File: src/rtl/fifo_out_pkg.sv
// Shared encodings and defaults for the output-side FIFO controller and the FIFO itself.
package fifo_out_pkg;
    localparam int DEF_DW    = 32;
    localparam int DEF_DEPTH = 32;
    localparam int OCC_W     = 6;

    typedef enum logic [2:0] {
        FS_IDLE     = 3'b000,
        FS_WRITE    = 3'b001,
        FS_READ     = 3'b010,
        FS_WR_ERROR = 3'b011,
        FS_RD_ERROR = 3'b100
    } fifo_state_e;

    typedef enum logic [1:0] {
        C_IDLE  = 2'b00,
        C_WRITE = 2'b01,
        C_READ  = 2'b10
    } ctrl_state_e;

    typedef enum logic {
        LAST_WRITE = 1'b0,
        LAST_READ  = 1'b1
    } last_op_e;

    function automatic logic is_fifo_error(input logic [2:0] st);
        return (st == FS_WR_ERROR) || (st == FS_RD_ERROR);
    endfunction
endpackage

File: src/rtl/fifo_out_ctrl_if.sv
// Producer, consumer and FIFO-port signals of fifo_out_ctrl; master is the controller side.
interface fifo_out_ctrl_if #(
    parameter int DW = fifo_out_pkg::DEF_DW
);
    import fifo_out_pkg::*;

    logic                req0;
    logic                req1;
    logic [DW-1:0]       din0;
    logic [DW-1:0]       din1;
    logic                ack0;
    logic                ack1;
    logic                rd_req;
    logic                rd_ack;
    logic                rd_valid;
    logic                fifo_wr_en;
    logic                fifo_rd_en;
    logic [DW-1:0]       fifo_din;
    logic [2:0]          fifo_state;
    logic [OCC_W-1:0]    occ;
    logic                err;

    modport master (
        input  req0, req1, din0, din1, rd_req, fifo_state,
        output ack0, ack1, rd_ack, rd_valid, fifo_wr_en, fifo_rd_en, fifo_din, occ, err
    );

    modport slave (
        output req0, req1, din0, din1, rd_req, fifo_state,
        input  ack0, ack1, rd_ack, rd_valid, fifo_wr_en, fifo_rd_en, fifo_din, occ, err
    );
endinterface

File: src/rtl/fifo_out_ctrl_rr_arb2.sv
// Two-way round-robin arbiter; the priority pointer only moves past a producer once it is granted.
module rr_arb2 (
    input  logic       clk,
    input  logic       reset,
    input  logic [1:0] req,
    input  logic       advance,
    output logic [1:0] grant
);
    logic ptr_q;
    logic ptr_d;

    always_comb begin
        grant = req;
        if (req == 2'b11) begin
            grant = ptr_q ? 2'b10 : 2'b01;
        end
        ptr_d = ptr_q;
        // Granting producer 0 hands priority to 1, granting 1 hands it back to 0.
        if (advance && (grant != 2'b00)) begin
            ptr_d = grant[0];
        end
    end

    always_ff @(posedge clk or posedge reset) begin
        if (reset) begin
            ptr_q <= 1'b0;
        end else begin
            ptr_q <= ptr_d;
        end
    end
endmodule

File: src/rtl/fifo_out_ctrl.sv
// Arbitrates two write producers and one reader onto a single-port FIFO, one operation per cycle.
module fifo_out_ctrl
    import fifo_out_pkg::*;
#(
    parameter int DW    = DEF_DW,
    parameter int DEPTH = DEF_DEPTH
) (
    input  logic            clk,
    input  logic            reset,
    fifo_out_ctrl_if.master bus
);
    localparam logic [OCC_W-1:0] OCC_FULL = OCC_W'(DEPTH);

    ctrl_state_e      state_q, state_d;
    last_op_e         last_op_q, last_op_d;
    logic             ack0_q, ack0_d;
    logic             ack1_q, ack1_d;
    logic             rd_valid_q, rd_valid_d;
    logic             err_q, err_d;
    logic [DW-1:0]    fifo_din_q, fifo_din_d;
    logic [OCC_W-1:0] occ_q, occ_d;

    logic [1:0] elig;
    logic [1:0] grant;
    logic       wr_cand;
    logic       rd_cand;
    logic       do_wr;
    logic       do_rd;

    // A producer being acked this cycle still has its old req high; it must not be re-granted.
    assign elig    = {bus.req1 & ~ack1_q, bus.req0 & ~ack0_q};
    assign wr_cand = (|elig) && (occ_q < OCC_FULL);
    assign rd_cand = bus.rd_req && (occ_q != '0);
    assign do_wr   = wr_cand && (!rd_cand || (last_op_q == LAST_READ));
    assign do_rd   = rd_cand && !do_wr;

    rr_arb2 u_arb (
        .clk     (clk),
        .reset   (reset),
        .req     (elig),
        .advance (do_wr),
        .grant   (grant)
    );

    always_comb begin
        state_d    = C_IDLE;
        last_op_d  = last_op_q;
        fifo_din_d = fifo_din_q;
        occ_d      = occ_q;
        if (do_wr) begin
            state_d    = C_WRITE;
            last_op_d  = LAST_WRITE;
            fifo_din_d = grant[1] ? bus.din1 : bus.din0;
            occ_d      = occ_q + 1'b1;
        end else if (do_rd) begin
            state_d    = C_READ;
            last_op_d  = LAST_READ;
            occ_d      = occ_q - 1'b1;
        end
        ack0_d     = do_wr & grant[0];
        ack1_d     = do_wr & grant[1];
        rd_valid_d = (state_q == C_READ);
        err_d      = err_q | is_fifo_error(bus.fifo_state);
    end

    always_ff @(posedge clk or posedge reset) begin
        if (reset) begin
            state_q    <= C_IDLE;
            last_op_q  <= LAST_READ;
            ack0_q     <= 1'b0;
            ack1_q     <= 1'b0;
            rd_valid_q <= 1'b0;
            err_q      <= 1'b0;
            fifo_din_q <= '0;
            occ_q      <= '0;
        end else begin
            state_q    <= state_d;
            last_op_q  <= last_op_d;
            ack0_q     <= ack0_d;
            ack1_q     <= ack1_d;
            rd_valid_q <= rd_valid_d;
            err_q      <= err_d;
            fifo_din_q <= fifo_din_d;
            occ_q      <= occ_d;
        end
    end

    // Strobes decode straight from the state register, so write and read can never overlap.
    assign bus.fifo_wr_en = (state_q == C_WRITE);
    assign bus.fifo_rd_en = (state_q == C_READ);
    assign bus.rd_ack     = (state_q == C_READ);
    assign bus.ack0       = ack0_q;
    assign bus.ack1       = ack1_q;
    assign bus.rd_valid   = rd_valid_q;
    assign bus.fifo_din   = fifo_din_q;
    assign bus.occ        = occ_q;
    assign bus.err        = err_q;
endmodule
File: src/flat_wrapper.sv
// flat-port wrapper written by rule: the top's interface ports become plain ports
module fifo_out_ctrl_flat import fifo_out_pkg::*;
#(
    parameter int DW    = DEF_DW,
    parameter int DEPTH = DEF_DEPTH
)
  (clk, reset, bus_req0, bus_req1, bus_din0, bus_din1, bus_rd_req, bus_fifo_state, bus_ack0, bus_ack1, bus_rd_ack, bus_rd_valid, bus_fifo_wr_en, bus_fifo_rd_en, bus_fifo_din, bus_occ, bus_err);
  fifo_out_ctrl_if #(.DW(DW)) bus_i ();
  input  logic clk;
  input  logic reset;
  input wire logic [$bits(bus_i.req0)-1:0] bus_req0;
  input wire logic [$bits(bus_i.req1)-1:0] bus_req1;
  input wire logic [$bits(bus_i.din0)-1:0] bus_din0;
  input wire logic [$bits(bus_i.din1)-1:0] bus_din1;
  input wire logic [$bits(bus_i.rd_req)-1:0] bus_rd_req;
  input wire logic [$bits(bus_i.fifo_state)-1:0] bus_fifo_state;
  output wire logic [$bits(bus_i.ack0)-1:0] bus_ack0;
  output wire logic [$bits(bus_i.ack1)-1:0] bus_ack1;
  output wire logic [$bits(bus_i.rd_ack)-1:0] bus_rd_ack;
  output wire logic [$bits(bus_i.rd_valid)-1:0] bus_rd_valid;
  output wire logic [$bits(bus_i.fifo_wr_en)-1:0] bus_fifo_wr_en;
  output wire logic [$bits(bus_i.fifo_rd_en)-1:0] bus_fifo_rd_en;
  output wire logic [$bits(bus_i.fifo_din)-1:0] bus_fifo_din;
  output wire logic [$bits(bus_i.occ)-1:0] bus_occ;
  output wire logic [$bits(bus_i.err)-1:0] bus_err;
  assign bus_i.req0 = bus_req0;
  assign bus_i.req1 = bus_req1;
  assign bus_i.din0 = bus_din0;
  assign bus_i.din1 = bus_din1;
  assign bus_i.rd_req = bus_rd_req;
  assign bus_i.fifo_state = bus_fifo_state;
  assign bus_ack0 = bus_i.ack0;
  assign bus_ack1 = bus_i.ack1;
  assign bus_rd_ack = bus_i.rd_ack;
  assign bus_rd_valid = bus_i.rd_valid;
  assign bus_fifo_wr_en = bus_i.fifo_wr_en;
  assign bus_fifo_rd_en = bus_i.fifo_rd_en;
  assign bus_fifo_din = bus_i.fifo_din;
  assign bus_occ = bus_i.occ;
  assign bus_err = bus_i.err;
  fifo_out_ctrl #(.DW(DW), .DEPTH(DEPTH)) u_core (.clk(clk), .reset(reset), .bus(bus_i));
endmodule
File: config.mk
export PLATFORM = asap7
export DESIGN_NAME = fifo_out_ctrl_flat
export DESIGN_NICKNAME = d
export VERILOG_FILES = /design/src/rtl/fifo_out_pkg.sv /design/src/rtl/fifo_out_ctrl_if.sv /design/src/rtl/fifo_out_ctrl_rr_arb2.sv /design/src/rtl/fifo_out_ctrl.sv /design/src/flat_wrapper.sv
export SDC_FILE = /design/constraint.sdc
export NUM_CORES = 1
export LEC_CHECK = 0
export ABC_AREA = 1
export BUFFER_PORTS_ARGS = -buffer_cell BUFx2_ASAP7_75t_R
export CELL_PAD_IN_SITES_DETAIL_PLACEMENT = 2
export CELL_PAD_IN_SITES_GLOBAL_PLACEMENT = 2
export CORE_ASPECT_RATIO = 0.8
export CORE_MARGIN = 2
export CORE_UTILIZATION = 30
export CORNER = BC
export DETAILED_ROUTE_END_ITERATION = 8
export HOLD_SLACK_MARGIN = 3.0
export PLACE_DENSITY_LB_ADDON = 0.05
export SETUP_SLACK_MARGIN = 50.0
export SYNTH_ARGS = -nofsm -noshare
export SYNTH_HDL_FRONTEND = slang
export SYNTH_SLANG_ARGS = --single-unit
File: constraint.sdc
# times in ps, capacitances in fF
create_clock -name clk -period 335 [get_ports clk]
set_input_delay 67 -clock clk [delete_from_list [all_inputs] [get_ports clk]]
set_output_delay 67 -clock clk [all_outputs]
set_load 2 [all_outputs]
==> results of run 1 <==
[how the worst max path moves through the flow]
stage / slack, ps / cells past startpoint / end
after floorplan: 62 / 13 / u_core.bus.occ[4]$_DFFE_PP0P_
after global placement: 71 / 9 / u_core.bus.occ[3]$_DFFE_PP0P_
after detailed placement: 68 / 9 / u_core.bus.occ[3]$_DFFE_PP0P_
after CTS: 76 / 9 / u_core.bus.occ[3]$_DFFE_PP0P_
after global routing: 68 / 9 / u_core.bus.occ[3]$_DFFE_PP0P_
final: 79 / 9 / u_core.bus.occ[3]$_DFFE_PP0P_
[per-stage QoR]
| step | util | total power [W] | hold WS, ps | area (um^2) | cells |
|---|---|---|---|---|---|
| after floorplan | - | 0.000950 | 45.3 | 41.7 | 376 |
| after global placement | 0.403 | 0.00111 | 46.5 | 51.5 | 555 |
| after detailed placement | 0.403 | 0.00112 | 47.7 | 51.5 | 555 |
| after CTS | 0.411 | 0.00126 | 42.4 | 52.5 | 563 |
| after global routing | 0.411 | 0.00130 | 43.4 | 52.5 | 563 |
| final | 0.411 | 0.00124 | 42.8 | 52.5 | 563 |
[where the power goes]
group | switching, W | internal, W
sequential | 0.0000823 | 0.000336
combinational | 0.000359 | 0.000322
clock | 0.0000659 | 0.0000760
[worst max-delay path, stage by stage (launching register included)]
cell and delay, ps:
DFFASRHQNx1_ASAP7_75t_R 63, NAND2x1_ASAP7_75t_R 16, NOR2x1_ASAP7_75t_R 15, AOI21x1_ASAP7_75t_R 14, AOI21x1_ASAP7_75t_R 24, BUFx3_ASAP7_75t_R 35, AO21x1_ASAP7_75t_R 28, OAI21x1_ASAP7_75t_R 13
XOR2x1_ASAP7_75t_R 17, AO21x2_ASAP7_75t_R 15
[state kept, by name (all words and copies together), names as in the netlist]
| signal | flops |
|---|---|
| u_core.bus.err | 1 |
| u_core.last_op_q | 1 |
| u_core.state_q | 2 |
| u_core.bus.ack1 | 1 |
| u_core.bus.occ | 6 |
| u_core.bus.rd_valid | 1 |
| u_core.u_arb.ptr_q | 1 |
| u_core.bus.ack0 | 1 |
| u_core.bus.fifo_din | 32 |
[per-layer routing]
layer / vias to the layer above / global-route usage / wire length (um)
M5: 0 / 0.0235 / 69
M1: 1244 / - / -
M4: 67 / 0.0316 / 120
M3: 157 / 0.0934 / 448
M6: 0 / 0 / 0
M2: 1630 / 0.117 / 429
M7: - / 0 / 0
[cell type report]
type                    instances  area, um^2
well taps                      74        2.16
multi-input cells             181        17.0
repair buffers                122        9.10
clock buffers                   8        1.04
flip-flops and latches         46        17.4
tie cells                      46        2.01
fillers                       920        75.3
inverters                      86        3.81
[placed cells by master (no fill, tap or decap), types with 2 or more instances in the layout]
| cell | netlist | layout |
|---|---|---|
| BUFx2_ASAP7_75t_R | 9 | 116 |
| INVx1_ASAP7_75t_R | 84 | 84 |
| NOR2x1_ASAP7_75t_R | 72 | 72 |
| AO21x1_ASAP7_75t_R | 71 | 70 |
| DFFASRHQNx1_ASAP7_75t_R | 46 | 46 |
| TIEHIx1_ASAP7_75t_R | 1 | 46 |
| NAND2x1_ASAP7_75t_R | 7 | 7 |
| BUFx4_ASAP7_75t_R | 0 | 5 |
| AOI21x1_ASAP7_75t_R | 4 | 4 |
| AO21x2_ASAP7_75t_R | 3 | 4 |
| AND3x1_ASAP7_75t_R | 4 | 4 |
| OAI21x1_ASAP7_75t_R | 4 | 4 |
| BUFx3_ASAP7_75t_R | 5 | 4 |
| AND2x2_ASAP7_75t_R | 3 | 3 |
| XOR2x1_ASAP7_75t_R | 3 | 3 |
| BUFx8_ASAP7_75t_R | 0 | 3 |
| XOR2x2_ASAP7_75t_R | 2 | 2 |
| BUFx6f_ASAP7_75t_R | 2 | 2 |
[kinds of logic after synthesis]
family | after synthesis | synth area share
buffers and inverters | 103 | 0.133
and+or+nand+nor | 89 | 0.199
AOI/OAI and AO/OA | 86 | 0.201
DFF | 46 | 0.439
xor gates and xnor gates | 5 | 0.0213
adders and majority gates | 1 | 0.00513
other | 1 | 0.00110
==> reports/metrics.sh, run 1 <==
GRT-OVFL-TOTAL=0
CORE_AREA_UM2=128
TIGHTEST_SLEW_PS=96.9
COUNT_OF_UNRESOLVED_DRC_VIOLATIONS_AFTER_ROUTING=0
DRIVE_ABOVE_1_SHARE=0.292
WL_UM=1070
TIMING.CRITICAL_PATH.FROM='u_core.bus.occ[1]$_DFFE_PP0P_'
FINAL-HOLD-VIOLATION-COUNT=0
YS_TYPES=27
DRT_FIRST_PASS_ITERS=4
CRITPATHKIND='reg -> reg'
SYNTHARSTFLOPSHARE=1.00
CTSLONGESTPATHBUFFERS=2
ROUTED_VIA_DENSITY=5.50
WORSTSETUPSTARTPOINTTYPE='register'
YOSYSTOPAREACELL='DFFASRHQNx1_ASAP7_75t_R'
TIMING.REG2REG.WORST_PATH_DEPTH=9
CRITPATHARRIVALTIME_PS=287
HOLD_FIX_BUFFER_COUNT_AFTER_CTS=0
CTS_RESIZED=0
CLOCKROOTBUFFER='BUFx4_ASAP7_75t_R'
POST_SYNTH_MOST_FREQUENT_CELLS='INVx1_ASAP7_75t_R, NOR2x1_ASAP7_75t_R, AO21x1_ASAP7_75t_R, DFFASRHQNx1_ASAP7_75t_R, BUFx2_ASAP7_75t_R'
UNREPAIRED_SETUP_ENDPOINTS_AFTER_GLOBAL_ROUTING='no'
ROUTE.DETAILED.WL_PER_INST_UM=1.89
SKEW_PS=2.42
INITIAL_CORE_UTIL=0.311
NETLIST.AREA_LEADER.SHARE=0.439
SYNTH.AVG_CELL_AREA_UM2=0.120
ROW_COUNT=37
NUMBER_OF_BUFFERS_CREATED_BY_CTS=5
TIMING.FINAL.SETUP_VIOLATIONS=0
FINAL.MIN_CLOCK_PERIOD_PS=256
DETAILEDPLACE.WORSTSLACK_PS=67.8
SYNTH-MAIN-FF-CELL='DFFASRHQNx1_ASAP7_75t_R'
MAX_CAP_VIOLATIONS=0
INITIALDRTVIOLATIONCOUNT=87
CP_DATA_REQUIRED_TIME_PS=366
MAXSLEWVIOLCOUNT=0
CRITPATHMAXFANOUT=21
FINAL_NET_COUNT=561
STATUS='finished, final reports clean'
SYNTH_MOST_COMMON_CELL='INVx1_ASAP7_75t_R'
DIE_AREA_UM2=241
TIMING.RR.START='u_core.bus.occ[1]$_DFFE_PP0P_'
SLEW_HEADROOM=0.697
CLOCK_TREE_FROM_TRITONCTS='built'
ROUTED-VIA-COUNT=3098
CTS.REPORTEDPATHS.CLKPINSLEW_PS=19
CLKLATENCYLATEPIN_PS=43
PWR_DENS_nW_PER_UM2=23600
NETLIST_TOP_CELLS_AREA='DFFASRHQNx1_ASAP7_75t_R, NOR2x1_ASAP7_75t_R, AO21x1_ASAP7_75t_R, INVx1_ASAP7_75t_R, BUFx2_ASAP7_75t_R'
SYNTH_CELLS=331
ANTENNA-DIODE-COUNT=0
SEQ_AREA_FRAC_SYNTH=0.439
MIN_PATH_TYPE='in -> async'
SETUP-TNS-FINAL_PS=0
GRT_START_MAX_NET_PINS=33
FINAL_PERIOD_UTILIZATION=0.765
PEAK_VDD_IR_V=0.00425
AREAGROWTHSYNTHTOFINISH_PCT=32.1
PORT_BUFFERS=116
DIE_H_UM=14.3
TIMING.REG2REG.SETUP_SLACK_PS=79
WIRE_LENGTH_OF_THE_FIRST_GLOBAL_ROUTING_PASS_UM=1650
CHIPWIDTH_UM=16.9
TOTAL_LEAKAGE_POWER_nW=23.2
ACHIEVABLE-FREQUENCY_MHz=3900
FINALWEIGHTEDCONGESTION=0.531
CRITICAL_PATH_SINK_TYPE='register'
YS_SEQ_ELEMENTS=46
IO_PINS=117
HTREE_NUM_LEVELS=2
POST-DP-HPWL_UM=898
VIA_COUNT_OF_THE_FIRST_GLOBAL_ROUTING_PASS=3109
GRT.TOTAL_USAGE=0.0536
NETLIST_AREA_UM2=39.8
SYNTH.YOSYS.WARNINGS=1
CTS.SINK_COUNT=46
POST_DETAILED_ROUTE_COUNT_OF_ANTENNA_VIOLATING_NETS=0
SETUP_REPAIR_BUFS_AFTER_CTS=0
TIMING.RR.END='u_core.bus.occ[3]$_DFFE_PP0P_'
SETUP_SLACK_PS=78.9
Note: power is estimated with default switching activity, not from simulation.
==> inputs of run 2 (changes only) <==
Settings changed: ABC_AREA 1 to 0.
Clock period 335 ps to 250 ps, I/O delays scaled along.
==> reports/metrics.sh, run 2 <==
COUNT_OF_UNRESOLVED_DRC_VIOLATIONS_AFTER_ROUTING=0
INITIAL_CORE_UTIL=0.310
FINALWEIGHTEDCONGESTION=0.526
TOTAL_LEAKAGE_POWER_nW=27.6
AREAGROWTHSYNTHTOFINISH_PCT=37.3
FINAL_CELL_MIX='BUFx2_ASAP7_75t_R, INVx1_ASAP7_75t_R, DFFASRHQNx1_ASAP7_75t_R, TIEHIx1_ASAP7_75t_R, AND2x2_ASAP7_75t_R'
WL_M2_UM=428
SLEW_HEADROOM=0.802
ROUTED-VIA-COUNT=3001
DIE_AREA_UM2=230
CLOCK_TREE_FROM_TRITONCTS='built'
ROW_COUNT=36
MAX_CAP_VIOLATIONS=0
WIRE_LENGTH_OF_THE_FIRST_GLOBAL_ROUTING_PASS_UM=1650
ROUTED_VIA_DENSITY=5.68
M3_WIRELENGTH_UM=467
PEAK_VDD_IR_V=0.00541
CRITPATHMAXFANOUT=3
TIMING.CRITICAL_PATH.MAX_DELAY_FAMILY='simple AND/OR/NAND/NOR gates'
SYNTH_MOST_COMMON_CELL='INVx1_ASAP7_75t_R'
FINAL.MIN_CLOCK_PERIOD_PS=218
FINAL-HOLD-VIOLATION-COUNT=0
YS_SEQ_ELEMENTS=46
MIN_PATH_TYPE='in -> reg'
TIMING.FINAL.SETUP_VIOLATIONS=0
LARGEST_REGISTER_FF_COUNT=32
ACHIEVABLE-FREQUENCY_MHz=4590
GRT.TOTAL_USAGE=0.0568
WORSTSETUPSTARTPOINTTYPE='register'
NETLIST_TOP_CELLS_AREA='DFFASRHQNx1_ASAP7_75t_R, OA21x2_ASAP7_75t_R, AND2x2_ASAP7_75t_R, AO21x1_ASAP7_75t_R, OR2x2_ASAP7_75t_R'
FINAL_UTIL=0.426
YOSYSTOPAREACELL='DFFASRHQNx1_ASAP7_75t_R'
SYNTH.YOSYS.WARNINGS=1
CTSLONGESTPATHBUFFERS=2
POST-DP-HPWL_UM=854
NETLIST.AREA_LEADER.SHARE=0.468
POWER.TOTAL_W=0.00172
GRT-OVFL-TOTAL=0
CRITICAL_PATH.CELL_CHAIN='AND5x2, AO21x2, NAND2x2, INVx3, FAx1, OR3x1, NOR2x1, OA21x2, XNOR2x2'
FINAL_NET_COUNT=529
CRITPATHKIND='reg -> reg'
CTS.SINK_COUNT=46
HTREE_NUM_LEVELS=2
STATUS='finished, final reports clean'
LAYOUTNONFILLERINSTCOUNT=528
PORT_BUFFERS=116
CP_SLOWEST_CELL='DFFASRHQNx1_ASAP7_75t_R'
GRT_START_MAX_NET_PINS=36
CTS.REPORTEDPATHS.CLKPINSLEW_PS=19
SYNTH.AVG_CELL_AREA_UM2=0.132
FINAL_PERIOD_UTILIZATION=0.872
IO_PINS=117
POST_DETAILED_ROUTE_COUNT_OF_ANTENNA_VIOLATING_NETS=0
SEQ_AREA_FRAC_SYNTH=0.468
SYNTH_CELLS=282
TIGHTEST_SLEW_PS=63.3
POST_SYNTH_MOST_FREQUENT_CELLS='INVx1_ASAP7_75t_R, DFFASRHQNx1_ASAP7_75t_R, AND2x2_ASAP7_75t_R, AO21x1_ASAP7_75t_R, OA21x2_ASAP7_75t_R'
TIMING.REG2REG.WORST_PATH_DEPTH=9
CORE_AREA_UM2=120
ROUTE.DETAILED.WL_PER_INST_UM=2.05
WL_UM=1080
SKEW_PS=2.72
M4_WIRELENGTH_UM=114
DRT_FIRST_PASS_ITERS=3
ANTENNA-DIODE-COUNT=0
PWR_DENS_nW_PER_UM2=33700
HOLD_PATH_DEPTH=3
CRITICAL_PATH_SINK_TYPE='register'
CRITPATHARRIVALTIME_PS=250
VIA_COUNT_OF_THE_FIRST_GLOBAL_ROUTING_PASS=3049
CLKLATENCYLATEPIN_PS=43
DIE_H_UM=14.0
SETUP-TNS-FINAL_PS=0
CRITICAL_PATH_CELL_COUNT=9
DPL.CELL_COUNT=513
MAXSLEWVIOLCOUNT=0
YS_TYPES=26
SLOWEST_DELAY_PS=46
PATH_BUF_INV=1
SYNTH-MAIN-FF-CELL='DFFASRHQNx1_ASAP7_75t_R'
NUMBER_OF_BUFFERS_CREATED_BY_CTS=5
MOST_COMMON_LIBRARY_CELL_IN_THE_LAYOUT_IGNORING_FILL_AND_TAPS='BUFx2_ASAP7_75t_R'
CHIPWIDTH_UM=16.5
INITIALDRTVIOLATIONCOUNT=56
NETLIST_AREA_UM2=37.3
SYNTHARSTFLOPSHARE=1.00
DRIVE_ABOVE_1_SHARE=0.568
CP_DATA_REQUIRED_TIME_PS=282
CLOCKROOTBUFFER='BUFx4_ASAP7_75t_R'
UNREPAIRED_SETUP_ENDPOINTS_AFTER_GLOBAL_ROUTING='yes'
-- run 2: changes by cell type after synthesis, moves of 4 or more --
cell,change
OR2x2_ASAP7_75t_R,+32
INVx1_ASAP7_75t_R,-36
AND2x2_ASAP7_75t_R,+35
OA21x2_ASAP7_75t_R,+34
AO21x1_ASAP7_75t_R,-34
NOR2x1_ASAP7_75t_R,-68
XNOR2x2_ASAP7_75t_R,+4
-- run 2: repair_timing --
action / in CTS / in global routing
hold buffers: 0 / 0
setup buffers: 4 / 4
pin swaps: 3 / 5
resized for setup: 1 / 4
endpoints found under the setup margin: 37 / 38
-- run 2: area by class of cell --
cell class	count	area, um^2
fill	854	69.0
tie	46	2.01
inverter	49	2.17
multi-input combinational	171	16.4
clock buffer	7	0.656
sequential	46	17.4
tap	72	2.10
timing repair buffer	137	10.4
-- run 2: power breakdown --
part | switching [W] | total (W) | internal, W
Sequential | 0.0000566 | 0.000542 | 0.000486
Clock | 0.0000873 | 0.000146 | 0.0000585
Combinational | 0.000461 | 0.00103 | 0.000573
Total | 0.000605 | 0.00172 | 0.00112
-- run 2: logic make-up (layout without fill, tap and decap cells) --
kind of cell / Yosys count / after routing / share of synthesized area
AO/OA/AOI/OAI: 77 / 77 / 0.198
XOR/XNOR: 5 / 5 / 0.0219
adder cells (fa/ha/maj): 1 / 1 / 0.00548
buffers and inverters: 64 / 193 / 0.0908
flip-flops: 46 / 46 / 0.468
other: 1 / 46 / 0.00117
AND/OR/NAND/NOR: 88 / 88 / 0.215
-- run 2: final timing paths --
path / slack [ps] / start / end
max in group asynchronous: 187 / reset / u_core.last_op_q$_DFFE_PP1P_
worst min register to register: 41 / u_core.last_op_q$_DFFE_PP1P_ / u_core.last_op_q$_DFFE_PP1P_
worst max register to register: 32 / u_core.bus.occ[3]$_DFFE_PP0P_ / u_core.bus.occ[4]$_DFFE_PP0P_
min in group asynchronous: 28 / reset / u_core.bus.fifo_din[20]$_DFFE_PP0P_
worst max-delay path: 32 / u_core.bus.occ[3]$_DFFE_PP0P_ / u_core.bus.occ[4]$_DFFE_PP0P_
worst min-delay path: 24 / bus_rd_req / u_core.bus.occ[5]$_DFFE_PP0P_
-- run 2: per-layer routing --
| layer | vias up | global-route usage | share of wire |
|---|---|---|---|
| M1 | 1169 | - | - |
| M2 | 1603 | 0.118 | 0.40 |
| M3 | 154 | 0.107 | 0.43 |
| M4 | 73 | 0.0313 | 0.11 |
| M5 | 2 | 0.0239 | 0.065 |
| M6 | 0 | 0 | 0 |
| M7 | - | 0 | 0 |
-- run 2: through the flow --
stage	setup WS (ps)	hold slack, ps	instance area, um^2
2_1_floorplan	-17.1	38.2	39.4
3_3_place_gp	22.6	40.5	49.7
3_5_place_dp	18.4	40.9	49.7
6_report	32.1	23.7	51.2
4_1_cts	32.8	22.9	50.7
5_1_grt	26.3	23.3	51.2
-- run 2: worst register-to-register path: cells and delay by family, from the launching register on --
| kind | cells | stage delay [ps] |
|---|---|---|
| flops | 1 | 46 |
| simple gates | 4 | 76 |
| buf+inv | 1 | 9 |
| compound gates | 2 | 36 |
| fa+ha+maj | 1 | 20 |
| xor+xnor | 1 | 20 |
==> inputs of run 3 (changes only) <==
--- a/config.mk
+++ b/config.mk
@@ -13,3 +13,3 @@
 export CORE_MARGIN = 2
-export CORE_UTILIZATION = 30
+export CORE_UTILIZATION = 31
 export CORNER = BC
@@ -21,2 +21,4 @@
 export SYNTH_HDL_FRONTEND = slang
+export SYNTH_HIERARCHICAL = 1
+export SYNTH_MINIMUM_KEEP_SIZE = 0
 export SYNTH_SLANG_ARGS = --single-unit
==> constraint.sdc (replaced) <==
# times in ps, capacitances in fF
create_clock -name clk -period 250 [get_ports clk]
set_input_delay 12.5 -clock clk [delete_from_list [all_inputs] [get_ports clk]]
set_output_delay 12.5 -clock clk [all_outputs]
set_load 2 [all_outputs]
==> reports/metrics.sh, run 3 <==
STATUS='finished, final reports clean'
WORSTSETUPSTARTPOINTTYPE='register'
WIRE_LENGTH_OF_THE_FIRST_GLOBAL_ROUTING_PASS_UM=1910
FINALWEIGHTEDCONGESTION=0.527
SYNTH_MOST_COMMON_CELL='INVx1_ASAP7_75t_R'
TIMING.REG2REG.SETUP_SLACK_PS=37
GRT_START_MAX_NET_PINS=35
TIGHTEST_SLEW_PS=118
GRT.TOTAL_USAGE=0.0668
CHIPWIDTH_UM=16.4
NUMBER_OF_BUFFERS_CREATED_BY_CTS=5
ROUTED_VIA_DENSITY=5.78
POST_DETAILED_ROUTE_COUNT_OF_ANTENNA_VIOLATING_NETS=0
CP_DATA_REQUIRED_TIME_PS=282
POST-DP-HPWL_UM=840
FINAL_CELL_MIX='BUFx2_ASAP7_75t_R, INVx1_ASAP7_75t_R, DFFASRHQNx1_ASAP7_75t_R, TIEHIx1_ASAP7_75t_R, NAND2x1_ASAP7_75t_R'
FF_LATCH_AREA_UM2=17.4
YS_TYPES=24
YOSYSTOPAREACELL='DFFASRHQNx1_ASAP7_75t_R'
CRITPATHARRIVALTIME_PS=245
CLOCK_TREE_FROM_TRITONCTS='built'
DRIVE_ABOVE_1_SHARE=0.512
ROUTED-VIA-COUNT=3511
CORE_AREA_UM2=120
ANTENNA-DIODE-COUNT=0
MULTIINPUTGATEAREA_UM2=15.3
SYNTHARSTFLOPSHARE=1.00
LARGEST_REGISTER_FF_COUNT=32
MAX_CAP_VIOLATIONS=0
CLOCKROOTBUFFER='BUFx4_ASAP7_75t_R'
NETLIST.AREA_LEADER.SHARE=0.459
YS_SEQ_ELEMENTS=46
SKEW_PS=2.75
CRITPATHKIND='reg -> reg'
SLEW_HEADROOM=0.631
PORT_BUFFERS=116
WL_UM=1300
POST-ROUTE-CELL-AREA_UM2=58.2
MIN_PATH_TYPE='in -> reg'
FINAL.MIN_CLOCK_PERIOD_PS=213
FINAL_UTIL=0.487
VIA_COUNT_OF_THE_FIRST_GLOBAL_ROUTING_PASS=3511
TOTAL_LEAKAGE_POWER_nW=31.7
CTSLONGESTPATHBUFFERS=2
AREAGROWTHSYNTHTOFINISH_PCT=53.3
WL_M2_UM=476
SEQ_AREA_FRAC_SYNTH=0.459
MOST_COMMON_LIBRARY_CELL_IN_THE_LAYOUT_IGNORING_FILL_AND_TAPS='BUFx2_ASAP7_75t_R'
FINAL_PERIOD_UTILIZATION=0.852
CRITICAL_PATH_SINK_TYPE='register'
INITIALDRTVIOLATIONCOUNT=27
PEAK_VDD_IR_V=0.00496
M4_WIRELENGTH_UM=143
DIE_AREA_UM2=228
CTS.REPORTEDPATHS.CLKPINSLEW_PS=20
CRITPATHMAXFANOUT=5
DRT_FIRST_PASS_ITERS=2
ACHIEVABLE-FREQUENCY_MHz=4690
FINAL-HOLD-VIOLATION-COUNT=0
NETLIST_AREA_UM2=38.0
FINAL_NET_COUNT=607
SYNTH-MAIN-FF-CELL='DFFASRHQNx1_ASAP7_75t_R'
SYNTH.YOSYS.WARNINGS=34
CLKLATENCYLATEPIN_PS=43
NUM-FILL-CELLS=896
SETUP-TNS-FINAL_PS=0
POST_SYNTH_MOST_FREQUENT_CELLS='INVx1_ASAP7_75t_R, DFFASRHQNx1_ASAP7_75t_R, NAND2x1_ASAP7_75t_R, AOI21x1_ASAP7_75t_R, OA211x2_ASAP7_75t_R'
COUNT_OF_UNRESOLVED_DRC_VIOLATIONS_AFTER_ROUTING=0
ROUTE.DETAILED.WL_PER_INST_UM=2.14
IO_PINS=117
UNREPAIRED_SETUP_ENDPOINTS_AFTER_GLOBAL_ROUTING='yes'
TIMING.FINAL.SETUP_VIOLATIONS=0
INITIAL_CORE_UTIL=0.317
GRT-OVFL-TOTAL=0
NETLIST_TOP_CELLS_AREA='DFFASRHQNx1_ASAP7_75t_R, AOI21x1_ASAP7_75t_R, OA211x2_ASAP7_75t_R, INVx1_ASAP7_75t_R, NAND2x1_ASAP7_75t_R'
MAXSLEWVIOLCOUNT=0
SYNTH.AVG_CELL_AREA_UM2=0.133
HTREE_NUM_LEVELS=2
CTS.SINK_COUNT=46
SYNTH_CELLS=286
M3_WIRELENGTH_UM=612
PWR_DENS_nW_PER_UM2=26800
DIE_H_UM=13.9
ROW_COUNT=36
POSTPLACECELLAREA_UM2=49.8
## run 3: changes by cell type in the layout (fill, tap and decap cells not counted), moves of 9 or more
| cell | change |
|---|---|
| NAND2x1_ASAP7_75t_R | +31 |
| OA211x2_ASAP7_75t_R | +31 |
| AO21x1_ASAP7_75t_R | -34 |
| OA21x2_ASAP7_75t_R | -30 |
| AOI21x1_ASAP7_75t_R | +33 |
| INVx1_ASAP7_75t_R | +35 |
| BUFx3_ASAP7_75t_R | -9 |
| AND2x2_ASAP7_75t_R | -33 |
| OR2x2_ASAP7_75t_R | -31 |
| BUFx2_ASAP7_75t_R | +73 |
## run 3: path summary, 6_finish.rpt
kind | end | start | cells past startpoint
hold reg to reg | u_core/bus.rd_valid$_DFF_PP0_ | u_core/state_q[1]$_DFF_PP0_ | 1
setup reg to reg | u_core/bus.occ[2]$_DFFE_PP0P_ | u_core/bus.ack0$_DFF_PP0_ | 8
max in group asynchronous | u_core/bus.fifo_din[3]$_DFFE_PP0P_ | reset | 6
min in group asynchronous | u_core/u_arb/ptr_q$_DFFE_PP0P_ | reset | 6
setup / recovery | u_core/bus.occ[2]$_DFFE_PP0P_ | u_core/bus.ack0$_DFF_PP0_ | 8
hold / removal | u_core/bus.fifo_din[23]$_DFFE_PP0P_ | bus_din0[23] | 5
## run 3: metrics by stage
step                      power [W]  setup WS [ps]  hold WS, ps  std cells
final                       0.00156           36.9         5.62        607
after global routing        0.00162           30.9         3.51        607
after CTS                   0.00154           35.8         3.53        601
after detailed placement    0.00130           18.9         12.5        512
after global placement      0.00129           22.5         12.3        512
after floorplan             0.00108          -7.99        -1.60        330
## run 3: final cells by class
type	instances	area share
Inverter	84	0.0643
Tie cell	46	0.0346
Multi-Input combinational cell	139	0.262
Timing Repair Buffer	212	0.287
Sequential cell	46	0.299
Tap cell	72	0.0361
Clock buffer	8	0.0170
## run 3: repair_timing
action	CTS	global route
pin swaps	4	6
resized for setup	12	10
setup buffers	5	2
gates cloned	2	4
endpoints found under the setup margin	38	37
endpoints found under the hold margin	49	0
hold buffers	74	0
## run 3: where the power goes
group | internal, W | switching [W] | leakage, nW | total [W]
Combinational | 0.000398 | 0.000399 | 25.3 | 0.000796
Clock | 0.0000980 | 0.0000909 | 0.805 | 0.000189
Sequential | 0.000470 | 0.000104 | 5.60 | 0.000573
Total | 0.000965 | 0.000593 | 31.7 | 0.00156
## run 3: cells by family (layout without fill, tap and decap cells)
group / Yosys count / in the layout / synth area share
AO/OA/AOI/OAI: 78 / 78 / 0.238
XOR/XNOR: 5 / 5 / 0.0211
adder cells (fa/ha/maj): 1 / 1 / 0.00537
buffers and inverters: 99 / 304 / 0.140
flip-flops: 46 / 46 / 0.459
other: 2 / 46 / 0.00230
AND/OR/NAND/NOR: 55 / 55 / 0.134
## run 3: worst max-delay path, stage by stage (launching register included)
cell,delay [ps]
DFFASRHQNx1_ASAP7_75t_R,48
AND2x4_ASAP7_75t_R,20
OA221x2_ASAP7_75t_R,34
INVx6_ASAP7_75t_R,8
FAx1_ASAP7_75t_R,16
INVx1_ASAP7_75t_R,14
XNOR2x2_ASAP7_75t_R,26
AND2x2_ASAP7_75t_R,14
XNOR2x2_ASAP7_75t_R,20
## run 3: metal layers
layer / global-route usage / share of wire / up-vias
M1: - / - / 1331
M2: 0.130 / 0.37 / 1913
M3: 0.132 / 0.47 / 196
M4: 0.0405 / 0.11 / 71
M5: 0.0253 / 0.053 / 0
M6: 0 / 0 / 0
M7: 0 / 0 / -
